### src/rtl/centroid_update_unit.sv
// Divides per-dimension coordinate sums by the point count with one shared restoring divider,
// then flags stability against the old center. Define ROUND_NEAREST_EN for round-half-up division.
module centroid_update_unit #(
  parameter int DIM           = 3,
  parameter int DIM_SIZE      = 8,
  parameter int ACC_SIZE      = 18,
  parameter int CNT_SIZE      = 10,
  parameter int STABLE_THRESH = 0
) (
  input  logic                      clk,
  input  logic                      rst,
  input  logic                      start,
  input  logic [DIM*ACC_SIZE-1:0]   acc_in,
  input  logic [CNT_SIZE-1:0]       count_in,
  input  logic [DIM*DIM_SIZE-1:0]   old_center,
  output logic                      busy,
  output logic                      done,
  output logic [DIM*DIM_SIZE-1:0]   new_center,
  output logic                      stable
);

`ifdef ROUND_NEAREST_EN
  localparam int DVD_W = ACC_SIZE + 1;
`else
  localparam int DVD_W = ACC_SIZE;
`endif
  localparam int REM_W  = DVD_W + 1;
  localparam int BIT_W  = $clog2(DVD_W);
  localparam int DIM_W  = (DIM > 1) ? $clog2(DIM) : 1;
  localparam int WIDE_W = DVD_W + DIM_SIZE;
  localparam logic [DIM_SIZE-1:0] MAX_Q  = {DIM_SIZE{1'b1}};
  localparam logic [DIM_SIZE-1:0] THRESH = DIM_SIZE'(STABLE_THRESH);

  typedef enum logic [1:0] {S_IDLE, S_DIV, S_CMP, S_DONE} state_t;

  state_t                    r_state;
  logic [DIM*ACC_SIZE-1:0]   r_acc;
  logic [CNT_SIZE-1:0]       r_cnt;
  logic [DIM*DIM_SIZE-1:0]   r_old;
  logic [DIM*DIM_SIZE-1:0]   r_work;
  logic [DIM_W-1:0]          r_dim;
  logic [BIT_W-1:0]          r_bit;
  logic [DVD_W-1:0]          r_rem;
  logic [DVD_W-2:0]          r_quo;
  logic                      r_busy;
  logic                      r_done;
  logic [DIM*DIM_SIZE-1:0]   r_new_center;
  logic                      r_stable;

  logic [ACC_SIZE-1:0]       w_acc_arr [DIM];
  logic [DIM-1:0]            w_in_thr;
  logic [ACC_SIZE-1:0]       w_acc_sel;
  logic [DVD_W-1:0]          w_dvd;
  logic [REM_W-1:0]          w_divisor;
  logic [REM_W-1:0]          w_rem_shift;
  logic                      w_ge;
  logic [DVD_W-1:0]          w_rem_sub;
  logic [DVD_W-1:0]          w_quo_full;
  logic [DIM_SIZE-1:0]       w_quo_sat;

  genvar gi;
  generate
    for (gi = 0; gi < DIM; gi++) begin : g_dim
      logic [DIM_SIZE-1:0] w_work;
      logic [DIM_SIZE-1:0] w_old;
      logic [DIM_SIZE-1:0] w_diff;
      assign w_acc_arr[gi] = r_acc[gi*ACC_SIZE +: ACC_SIZE];
      assign w_work        = r_work[gi*DIM_SIZE +: DIM_SIZE];
      assign w_old         = r_old[gi*DIM_SIZE +: DIM_SIZE];
      assign w_diff        = (w_work >= w_old) ? (w_work - w_old) : (w_old - w_work);
      assign w_in_thr[gi]  = (w_diff <= THRESH);
    end
  endgenerate

  assign w_acc_sel = w_acc_arr[r_dim];

`ifdef ROUND_NEAREST_EN
  // Adding half the divisor before a floor divide yields round-half-up.
  assign w_dvd = DVD_W'(w_acc_sel) + DVD_W'(r_cnt >> 1);
`else
  assign w_dvd = w_acc_sel;
`endif

  // Remainder stays below the divisor, so the subtraction fits in DVD_W bits once w_ge holds.
  assign w_divisor   = REM_W'(r_cnt);
  assign w_rem_shift = {r_rem, w_dvd[r_bit]};
  assign w_ge        = (w_rem_shift >= w_divisor);
  assign w_rem_sub   = w_rem_shift[DVD_W-1:0] - w_divisor[DVD_W-1:0];
  assign w_quo_full  = {r_quo, w_ge};
  assign w_quo_sat   = (WIDE_W'(w_quo_full) > WIDE_W'(MAX_Q)) ? MAX_Q : w_quo_full[DIM_SIZE-1:0];

  always_ff @(posedge clk) begin
    if (rst) begin
      r_state      <= S_IDLE;
      r_acc        <= '0;
      r_cnt        <= '0;
      r_old        <= '0;
      r_work       <= '0;
      r_dim        <= '0;
      r_bit        <= '0;
      r_rem        <= '0;
      r_quo        <= '0;
      r_busy       <= 1'b0;
      r_done       <= 1'b0;
      r_new_center <= '0;
      r_stable     <= 1'b0;
    end else begin
      case (r_state)
        S_IDLE: begin
          r_done <= 1'b0;
          if (start) begin
            r_acc  <= acc_in;
            r_cnt  <= count_in;
            r_old  <= old_center;
            r_busy <= 1'b1;
            r_dim  <= '0;
            r_bit  <= BIT_W'(DVD_W - 1);
            r_rem  <= '0;
            r_quo  <= '0;
            if (count_in != '0) begin
              r_state <= S_DIV;
            end else begin
              // Empty cluster keeps its center.
              r_work  <= old_center;
              r_state <= S_CMP;
            end
          end
        end
        S_DIV: begin
          r_rem <= w_ge ? w_rem_sub : w_rem_shift[DVD_W-1:0];
          r_quo <= w_quo_full[DVD_W-2:0];
          if (r_bit == '0) begin
            r_work[r_dim*DIM_SIZE +: DIM_SIZE] <= w_quo_sat;
            r_rem <= '0;
            r_quo <= '0;
            r_bit <= BIT_W'(DVD_W - 1);
            if (r_dim == DIM_W'(DIM - 1)) begin
              r_state <= S_CMP;
            end else begin
              r_dim <= r_dim + 1'b1;
            end
          end else begin
            r_bit <= r_bit - 1'b1;
          end
        end
        S_CMP: begin
          r_new_center <= r_work;
          r_stable     <= &w_in_thr;
          r_done       <= 1'b1;
          r_busy       <= 1'b0;
          r_state      <= S_DONE;
        end
        S_DONE: begin
          r_done  <= 1'b0;
          r_state <= S_IDLE;
        end
        default: r_state <= S_IDLE;
      endcase
    end
  end

  assign busy       = r_busy;
  assign done       = r_done;
  assign new_center = r_new_center;
  assign stable     = r_stable;

endmodule

### config.mk
export PLATFORM = ihp-sg13g2
export DESIGN_NAME = centroid_update_unit
export DESIGN_NICKNAME = d
export VERILOG_FILES = /design/src/rtl/centroid_update_unit.sv
export SDC_FILE = /design/constraint.sdc
export NUM_CORES = 1
export LEC_CHECK = 0
export BUFFER_PORTS_ARGS = -buffer_cell sg13g2_buf_2
export CAP_MARGIN = 30
export CORE_ASPECT_RATIO = 1.4
export CORE_MARGIN = 20
export CORE_UTILIZATION = 50
export CTS_CLUSTER_SIZE = 7
export DETAILED_ROUTE_END_ITERATION = 10
export HOLD_SLACK_MARGIN = 0.12
export PLACE_DENSITY = 0.8
export SLEW_MARGIN = 40
export SYNTH_ARGS = -nofsm -noshare
export SYNTH_HDL_FRONTEND = slang
export SYNTH_SLANG_ARGS = --single-unit
### constraint.sdc
create_clock -name clk -period 2.75 [get_ports clk]
set_input_delay 0.1375 -clock clk [delete_from_list [all_inputs] [get_ports clk]]
set_output_delay 0.1375 -clock clk [all_outputs]
set_load 0.05 [all_outputs]
==> flow_summary.json, run 1 <==
{
  "root_buffer": "buf_8",
  "fin_area_sq_mm": 0.0227,
  "status": "finished, violations left",
  "seq_area_sq_mm": 0.00896,
  "gr-total-overflow": 0,
  "antenna_found_initial": 0,
  "cellPowerDensity_mw_per_mm2": 326,
  "ctsHtreeMaxLevel": 5,
  "globalplace.congestion": 0.545,
  "synth_xor_area_frac": 0.0326,
  "die_y_um": 261,
  "critPathCaptureType": "flop",
  "ys_seq_elements": 183,
  "worstHoldPathType": "flop to flop",
  "cts_resized": 0,
  "drv_fanout": 1,
  "highest_layer": "Metal5",
  "postPlaceCellArea_sq_mm": 0.0197,
  "dr_wl_metal4_um": 2390,
  "multi_input_area_sq_mm": 0.00736,
  "wire_per_inst_um": 25.2,
  "slew_headroom": 0.788,
  "first_iter_violations": 647,
  "critPathArrivalTime_ps": 2740,
  "synth_compound_area_frac": 0.146,
  "final_antenna_net_count": 0,
  "setup_viol": 0,
  "clkTransAtPathRegs_ps": 30,
  "drc": 0,
  "wirelength_um": 39000,
  "synth-simple-area-share": 0.221,
  "antenna_cells": 0,
  "metal2_length_um": 21600,
  "skew_ps": 14.1,
  "violations": "max-fanout violations",
  "grt_max_degree": 17,
  "grt_pass1_wl_um": 60400,
  "die_area_sq_mm": 0.0515,
  "ir_drop_mv": 4.31,
  "setup_tns_ps": 0,
  "synth_comb_area_leader": "simple AND/OR/NAND/NOR gates",
  "leakagePower_nw": 856,
  "die_w_um": 198,
  "maxCapViolCount": 0,
  "dp_hpwl_um": 27600,
  "cts_buffer_depth": 3,
  "fill_cells": 1562,
  "grt_pass1_vias": 8910,
  "critPathKind": "flop to flop",
  "cp.required_ps": 2980,
  "port_buffers": 117,
  "grt.total_usage": 0.100,
  "tritoncts": "done",
  "row_count": 57,
  "fmax_mhz": 399,
  "io_pins": 118,
  "hold_viol": 0,
  "drive_gt1_frac": 0.110,
  "avgSynthCellArea_sq_um": 15.8,
  "fin_crit_sh": 0.912,
  "synth_area_sq_mm": 0.0174,
  "vias": 9109,
  "dr.pass1.iters": 5,
  "fin_total_pwr_w": 0.00741,
  "synth.distinct_cells": 32,
  "nets": 1631,
  "synth_mux_area_frac": 0.0243,
  "yosysWarnings": 1,
  "start_kind": "flop",
  "crit_fanout": 7,
  "ys.flop_type": "dfrbpq_1",
  "yosysSeqAreaShare": 0.516,
  "via_per_inst": 5.89,
  "clkLatencyLatePin_ps": 380,
  "min_period_ps": 2510,
  "postCtsSetupBuffers": 0,
  "coreArea_sq_mm": 0.0338,
  "dr_wl_metal3_um": 15000,
  "final_cell_mix": "nand2_1 (228), dfrbpq_1 (183), tiehi (183), a21oi_1 (120), buf_2 (118)",
  "report.final.slew_viol_count": 0,
  "cts_made_buffers": 49,
  "rsz0062_at_grt": "no",
  "synthCells": 1097,
  "start_util": 0.514,
  "final_common_cell": "nand2_1",
  "cts_sinks": 183,
  "nWellTaps": 0,
  "tightest_slew_ps": 531,
  "syn2layout_area_growth_pct": 30.7
}
==> timing repair <==
item | CTS | global route
endpoints found under the setup margin | 0 | 0
hold buffers | 90 | 0
hold endpoints to repair | 119 | 0
==> where the power goes <==
group,internal [W],switching (W)
Clock,0.00174,0.000852
Sequential,0.00380,0.0000875
Combinational,0.000400,0.000534
==> stage by stage <==
stage / worst slack [ps] / util / hold WS (ps) / std cells
after floorplan: 792 / - / 243 / 1279
after global placement: 432 / 0.582 / 276 / 1399
after detailed placement: 307 / 0.582 / 281 / 1399
after CTS: 293 / 0.671 / 281 / 1547
after global routing: 6.65 / 0.671 / 274 / 1547
final: 241 / 0.671 / 290 / 1547
==> metal layers <==
layer / up-vias / GRT usage
Metal5: - / 0
Metal1: 4619 / -
Metal2: 4150 / 0.281
Metal4: 2 / 0.00596
Metal3: 338 / 0.132
==> cell usage after synthesis, types with 4 or more instances <==
library cell | number | area, sq um
buf_1 | 83 | 602
xnor2_1 | 16 | 232
o21ai_1 | 38 | 345
nand2_1 | 228 | 1650
nand4_1 | 10 | 109
nor2b_1 | 37 | 336
a221oi_1 | 31 | 450
or2_1 | 10 | 90.7
buf_2 | 4 | 36.3
a22oi_1 | 45 | 488
nand3_1 | 24 | 218
nand2b_1 | 11 | 99.8
a21oi_1 | 120 | 1090
nor4_1 | 18 | 196
xor2_1 | 23 | 334
nand3b_1 | 11 | 140
nor3_1 | 45 | 408
buf_8 | 4 | 94.3
a21o_1 | 10 | 127
mux2_1 | 17 | 308
inv_1 | 49 | 267
and2_1 | 12 | 109
dfrbpq_1 | 183 | 8960
nor2_1 | 51 | 370
==> critical path, cell delays in order, from the launching register on <==
cell	delay [ps]
dfrbpq_1	240
buf_1	190
buf_1	180
a21oi_1	100
o21ai_1	90
a221oi_1	80
a221oi_1	360
a21oi_2	160
o21ai_1	70
nand4_1	200
a22oi_1	170
buf_1	210
nor2_1	60
a21o_1	120
a221oi_1	110
==> area by class of cell <==
type,instances,share of cell area
clock buffer,49,0.0662
clock inverter,9,0.00216
inverter,49,0.0117
multi-input combinational,770,0.324
sequential,183,0.395
tie,183,0.0585
timing repair buffer,304,0.143
==> path summary, 6_finish.rpt <==
| path | start | endpoint | slack [ps] | depth (start not counted) |
|---|---|---|---|---|
| max reg2reg | r_dim[0]$_SDFFE_PP0P_ | r_work[16]$_SDFFE_PP0P_ | 240 | 14 |
| max | r_dim[0]$_SDFFE_PP0P_ | r_work[16]$_SDFFE_PP0P_ | 240 | 14 |
| min reg2reg | busy$_SDFFE_PP0P_ | busy$_SDFFE_PP0P_ | 290 | 2 |
| min | busy$_SDFFE_PP0P_ | busy$_SDFFE_PP0P_ | 290 | 2 |
==> cell families (layout without fill, tap and decap cells) <==
logic type | after synthesis | count (layout)
multiplexers | 20 | 20
AO/OA/AOI/OAI | 246 | 246
AND/OR/NAND/NOR | 465 | 465
buffers and inverters | 143 | 411
other | 1 | 183
flip-flops | 183 | 183
XOR/XNOR | 39 | 39
==> registers in the layout, indices dropped and copies added, names as in the netlist <==
register and count:
r_dim 2, r_old 24, stable 1, busy 1, r_rem 18, r_work 24, r_state 2, r_cnt 10
done 1, r_acc 54, r_bit 5, new_center 24, r_quo 17
Note: power is estimated with default switching activity, not from simulation.
==> run 2, diff against run 1 <==
--- a/config.mk
+++ b/config.mk
@@ -10,10 +10,12 @@
 export CORE_ASPECT_RATIO = 1.4
 export CORE_MARGIN = 20
 export CORE_UTILIZATION = 50
+export CTS_BUF_LIST = sg13g2_buf_2
 export CTS_CLUSTER_SIZE = 7
 export DETAILED_ROUTE_END_ITERATION = 10
 export HOLD_SLACK_MARGIN = 0.12
 export PLACE_DENSITY = 0.8
+export RECOVER_POWER = 50
 export SLEW_MARGIN = 40
 export SYNTH_ARGS = -nofsm -noshare
 export SYNTH_HDL_FRONTEND = slang
==> run 2 against run 1 <==
Compared with the run above: the run still ends with max-fanout violations unresolved; utilization fell by 3.0 points; hold slack got worse by 55 ps; non-clock buffer count rose by 5.
==> flow_summary.json, run 2 (synthesized netlist as in run 1, its figures left out) <==
{
  "gr-total-overflow": 0,
  "row_count": 57,
  "fin_crit_sh": 0.893,
  "syn2layout_area_growth_pct": 24.8,
  "antenna_found_initial": 0,
  "cts_sinks": 183,
  "dp_hpwl_um": 27600,
  "critPathCaptureType": "flop",
  "largest_register": "r_acc",
  "seq_area_sq_mm": 0.00896,
  "cellPowerDensity_mw_per_mm2": 266,
  "ir_drop_mv": 6.94,
  "skew_ps": 28.8,
  "clkLatencyLatePin_ps": 460,
  "leakagePower_nw": 874,
  "fmax_mhz": 407,
  "final_common_cell": "nand2_1",
  "grt_max_degree": 17,
  "wire_per_inst_um": 24.4,
  "final_cell_mix": "nand2_1 (228), dfrbpq_1 (183), tiehi (183), buf_2 (138), buf_1 (125)",
  "grt_pass1_vias": 8836,
  "status": "finished, violations left",
  "startpoint": "r_dim[0]$_SDFFE_PP0P_",
  "report.final.slew_viol_count": 0,
  "coreArea_sq_mm": 0.0338,
  "path_buf_inv": 3,
  "port_buffers": 117,
  "critPathSlowestCell": "a221oi_1",
  "r2r-start": "r_dim[0]$_SDFFE_PP0P_",
  "critPathArrivalTime_ps": 2760,
  "crit_fanout": 7,
  "cp.required_ps": 3050,
  "via_per_inst": 5.84,
  "cts_buffer_depth": 3,
  "tritoncts": "done",
  "grt.total_usage": 0.0974,
  "clkTransAtPathRegs_ps": 70,
  "rsz0062_at_grt": "no",
  "cts_made_buffers": 49,
  "drv_fanout": 1,
  "final_cells": 1552,
  "nets": 1636,
  "dr.pass1.iters": 5,
  "start_kind": "flop",
  "tightest_slew_ps": 519,
  "worstHoldPathType": "input port to flop",
  "antenna_cells": 0,
  "slew_headroom": 0.793,
  "min_period_ps": 2460,
  "nWellTaps": 0,
  "critPathKind": "flop to flop",
  "multi_input_area_sq_mm": 0.00736,
  "largest_register_ffs": 54,
  "hold_viol": 0,
  "drive_gt1_frac": 0.0909,
  "first_iter_violations": 547,
  "final_antenna_net_count": 0,
  "holdWs_ps": 235,
  "violations": "max-fanout violations",
  "critPathTopFamily": "compound AO/OA/AOI/OAI gates",
  "grt_pass1_wl_um": 59100,
  "die_w_um": 198,
  "ctsHtreeMaxLevel": 5,
  "path_cells": "buf_1 > buf_1 > a21oi_1 > o21ai_1 > a221oi_1 > a221oi_1 > a21oi_2 > o21ai_1 > nand4_1 > a22oi_1 > buf_1 > nor2_1 > a21o_1 > a221oi_1",
  "worstHoldStart": "acc_in[31]",
  "fill_cells": 1684,
  "globalplace.congestion": 0.545,
  "setup_tns_ps": 0,
  "drc": 0,
  "die_y_um": 261,
  "setup_viol": 0,
  "root_buffer": "buf_2",
  "die_area_sq_mm": 0.0515,
  "vias": 9061,
  "start_util": 0.514,
  "io_pins": 118,
  "dp.cells": 1399,
  "slowest_delay_ps": 330,
  "maxCapViolCount": 0,
  "fin_total_pwr_w": 0.00577,
  "wirelength_um": 37900
}
==> run 2: cell count changes in the layout (fill, tap and decap cells not counted), sizes merged <==
cell,before,now
dlygate4sd3,90,95
==> run 2: where the power goes <==
group	switching [W]	internal [W]	total [W]
combinational	0.000527	0.000403	0.000930
sequential	0.0000862	0.00376	0.00385
clock	0.000630	0.000363	0.000994
total	0.00124	0.00453	0.00577
==> run 2: cell type report <==
type                    instances  share of cell area
flip-flops and latches        183               0.414
multi-input cells             770               0.339
clock buffers                  49              0.0205
tie cells                     183              0.0613
inverters                      49              0.0123
repair buffers                309               0.151
clock inverters                 9             0.00226
==> run 2: path summary, 6_finish.rpt <==
check	to	slack, ps	cells after the start
setup / recovery	r_work[16]$_SDFFE_PP0P_	290	14
hold / removal	r_acc[31]$_SDFFE_PP0P_	230	4
setup reg to reg	r_work[16]$_SDFFE_PP0P_	290	14
hold reg to reg	busy$_SDFFE_PP0P_	300	2
==> run 2: per-stage QoR <==
step | cell area (sq um) | setup slack, ps | utilization
6_report | 21700 | 294 | 0.641
5_1_grt | 21700 | 9.25 | 0.641
4_1_cts | 21700 | 271 | 0.642
3_5_place_dp | 19700 | 307 | 0.582
3_3_place_gp | 19700 | 432 | 0.582
2_1_floorplan | 18700 | 792 | -
==> run 2: routing by layer <==
layer / wire length [um] / global-route usage / up-vias
Metal3: 14700 / 0.129 / 361
Metal5: 49 / 0 / -
Metal1: - / - / 4607
Metal2: 20900 / 0.272 / 4086
Metal4: 2350 / 0.00502 / 7
==> run 2: what timing repair did <==
item,CTS,global route
hold endpoints to repair,119,0
setup buffers,0,0
gates resized for setup,0,0
endpoints found under the setup margin,0,1
hold buffers,95,0
==> run 2: worst min-delay path, delay by kind of cell <==
family                 cells  cell delay [ps]
AO/OA/AOI/OAI              1               50
buffers and inverters      2              440
AND/OR/NAND/NOR            1               30
==> run 3, diff against run 2 <==
--- a/config.mk
+++ b/config.mk
@@ -5,17 +5,19 @@
 export SDC_FILE = /design/constraint.sdc
 export NUM_CORES = 1
 export LEC_CHECK = 0
+export ABC_CLOCK_PERIOD_IN_PS = 2750
 export BUFFER_PORTS_ARGS = -buffer_cell sg13g2_buf_2
 export CAP_MARGIN = 30
 export CORE_ASPECT_RATIO = 1.4
 export CORE_MARGIN = 20
-export CORE_UTILIZATION = 50
+export CORE_UTILIZATION = 25
 export CTS_BUF_LIST = sg13g2_buf_2
 export CTS_CLUSTER_SIZE = 7
 export DETAILED_ROUTE_END_ITERATION = 10
 export HOLD_SLACK_MARGIN = 0.12
-export PLACE_DENSITY = 0.8
+export PLACE_DENSITY = 0.49
 export RECOVER_POWER = 50
+export SETUP_SLACK_MARGIN = 0.3
 export SLEW_MARGIN = 40
 export SYNTH_ARGS = -nofsm -noshare
 export SYNTH_HDL_FRONTEND = slang
==> run 3 against run 2 <==
Compared with the run above: the run still ends with max-fanout violations unresolved; non-clock buffer count grew 20; register-to-register slack gained 160 ps; cell area is 1.7% higher; total power increased by 1.2%; hold slack got worse by 28 ps; wire length grew 5.2%; sequential share of layout area down 0.69 points; utilization is 32 points lower; clock skew fell by 8.7 ps; sequential power about the same; worst setup slack improved by 160 ps; global-route usage decreased by 4.1 points; largest power group unchanged.
==> flow_summary.json, run 3 (synthesized netlist as in run 1, its figures left out) <==
{
  "status": "finished, violations left",
  "violations": "max-fanout violations",
  "cts_made_buffers": 49,
  "first_iter_violations": 400,
  "crit_fanout": 8,
  "grt.total_usage": 0.0566,
  "tritoncts": "done",
  "fin_crit_sh": 0.834,
  "hold_end": "r_acc[22]$_SDFFE_PP0P_",
  "cp_common_cell": "o21ai_1",
  "die_y_um": 352,
  "report.final.slew_viol_count": 0,
  "row_count": 81,
  "antenna_cells": 0,
  "worstHoldStart": "acc_in[22]",
  "fmax_mhz": 436,
  "final_antenna_net_count": 0,
  "cp.required_ps": 3120,
  "dr.pass1.iters": 4,
  "die_area_sq_mm": 0.0925,
  "vias": 8753,
  "ctsHtreeMaxLevel": 5,
  "final_cell_mix": "nand2_1 (228), tiehi (183), dfrbpq_1 (182), buf_2 (147), a21oi_1 (119)",
  "fill_cells": 4518,
  "grt_max_degree": 17,
  "wire_per_inst_um": 25.4,
  "rsz0062_at_grt": "no",
  "tightest_slew_ps": 543,
  "ff2ff_path_depth": 14,
  "via_per_inst": 5.57,
  "leakagePower_nw": 2960,
  "cts_sinks": 183,
  "grt_pass1_vias": 9011,
  "ir_drop_mv": 4.27,
  "critPathSlowestCell": "dfrbpq_1",
  "r2r-end": "r_rem[15]$_SDFFE_PP0P_",
  "slowest_delay_ps": 260,
  "wirelength_um": 39900,
  "die_w_um": 263,
  "critPathCaptureType": "flop",
  "syn2layout_area_growth_pct": 26.9,
  "grt_pass1_wl_um": 60500,
  "clkTransAtPathRegs_ps": 80,
  "slew_headroom": 0.783,
  "fin_area_sq_mm": 0.0220,
  "antenna_found_initial": 1,
  "worstHoldPathType": "input port to flop",
  "rrSetupSlack_ps": 460,
  "dr_wl_metal3_um": 18000,
  "gr-total-overflow": 0,
  "root_buffer": "buf_2",
  "port_buffers": 117,
  "min_period_ps": 2290,
  "hold_viol": 0,
  "final_common_cell": "nand2_1",
  "maxCapViolCount": 0,
  "final_cells": 1572,
  "dr_wl_metal4_um": 831,
  "drc": 0,
  "critPathKind": "flop to flop",
  "setup_tns_ps": 0,
  "r2r-start": "r_bit[0]$_SDFFE_PP0P_",
  "skew_ps": 20.1,
  "cellPowerDensity_mw_per_mm2": 265,
  "metal2_length_um": 21000,
  "nWellTaps": 0,
  "setup_viol": 0,
  "coreArea_sq_mm": 0.0680,
  "drive_gt1_frac": 0.0992,
  "cts_buffer_depth": 3,
  "highest_layer": "Metal5",
  "io_pins": 118,
  "path_cells": "buf_1 > inv_1 > nand4_1 > a21oi_1 > or4_1 > o21ai_1 > a21oi_2 > o21ai_1 > nand4_1 > o21ai_1 > buf_1 > nor4_1 > nand2b_1 > a21o_1",
  "dp.cells": 1394,
  "start_kind": "flop",
  "fin_total_pwr_w": 0.00584,
  "globalplace.congestion": 0.521,
  "largest_register_ffs": 54,
  "holdPathStages": 4,
  "critPathArrivalTime_ps": 2660,
  "start_util": 0.255,
  "largest_register": "r_acc",
  "postPlaceCellArea_sq_mm": 0.0197,
  "dp_hpwl_um": 30900,
  "clkLatencyLatePin_ps": 470,
  "drv_fanout": 1,
  "nets": 1656
}
==> run 3: metrics by stage <==
stage	utilization	setup WS [ps]	hold slack (ps)
CTS	0.320	348	150
global route	0.324	252	119
finish	0.324	458	207
floorplan	-	792	243
detailed placement	0.289	219	279
global placement	0.289	301	274
==> run 3: worst max-delay path by stage <==
stage	startpoint	to	slack, ps	cells past startpoint
3_5_place_dp	r_dim[0]$_SDFFE_PP0P_	r_rem[2]$_SDFFE_PP0P_	220	15
3_3_place_gp	r_dim[0]$_SDFFE_PP0P_	r_rem[2]$_SDFFE_PP0P_	300	15
6_report	r_bit[0]$_SDFFE_PP0P_	r_rem[15]$_SDFFE_PP0P_	460	14
4_1_cts	r_dim[0]$_SDFFE_PP0P_	r_rem[17]$_SDFFE_PP0P_	350	16
5_1_grt	r_bit[0]$_SDFFE_PP0P_	r_work[16]$_SDFFE_PP0P_	250	15
2_1_floorplan	r_dim[1]$_SDFFE_PP0P_	r_rem[11]$_SDFFE_PP0P_	790	15
==> run 3: repair_timing <==
item	4_1_cts	5_1_grt
endpoints found under the hold margin	128	17
hold buffers	97	17
resized for setup	3	10
pin swaps	3	3
endpoints found under the setup margin	15	20
setup buffers	4	2
==> run 3: power breakdown <==
part           total [W]  switching [W]  internal [W]
Clock            0.00102       0.000652      0.000365
Combinational   0.000973       0.000536      0.000437
Sequential       0.00385      0.0000918       0.00376
Total            0.00584        0.00128       0.00456
==> run 3: final cells by class <==
type | count | area (sq um) | share of cell area
clock buffer | 49 | 445 | 0.0202
clock inverter | 9 | 49.0 | 0.00222
inverter | 49 | 267 | 0.0121
multi-input combinational | 770 | 7380 | 0.335
sequential | 183 | 8970 | 0.407
tie | 183 | 1330 | 0.0602
timing repair buffer | 329 | 3610 | 0.164
==> run 3: worst max-delay path: cells and delay by family, from the launching register on <==
| family | cells | cell delay, ps |
|---|---|---|
| AOI/OAI and AO/OA | 6 | 750 |
| and+or+nand+nor | 5 | 620 |
| buffers and inverters | 3 | 550 |
| DFF | 1 | 260 |
==> run 3: metal layers <==
metal,global-route usage,vias up
Metal1,-,4649
Metal2,0.142,3976
Metal3,0.0898,122
Metal4,0,6
Metal5,0,-
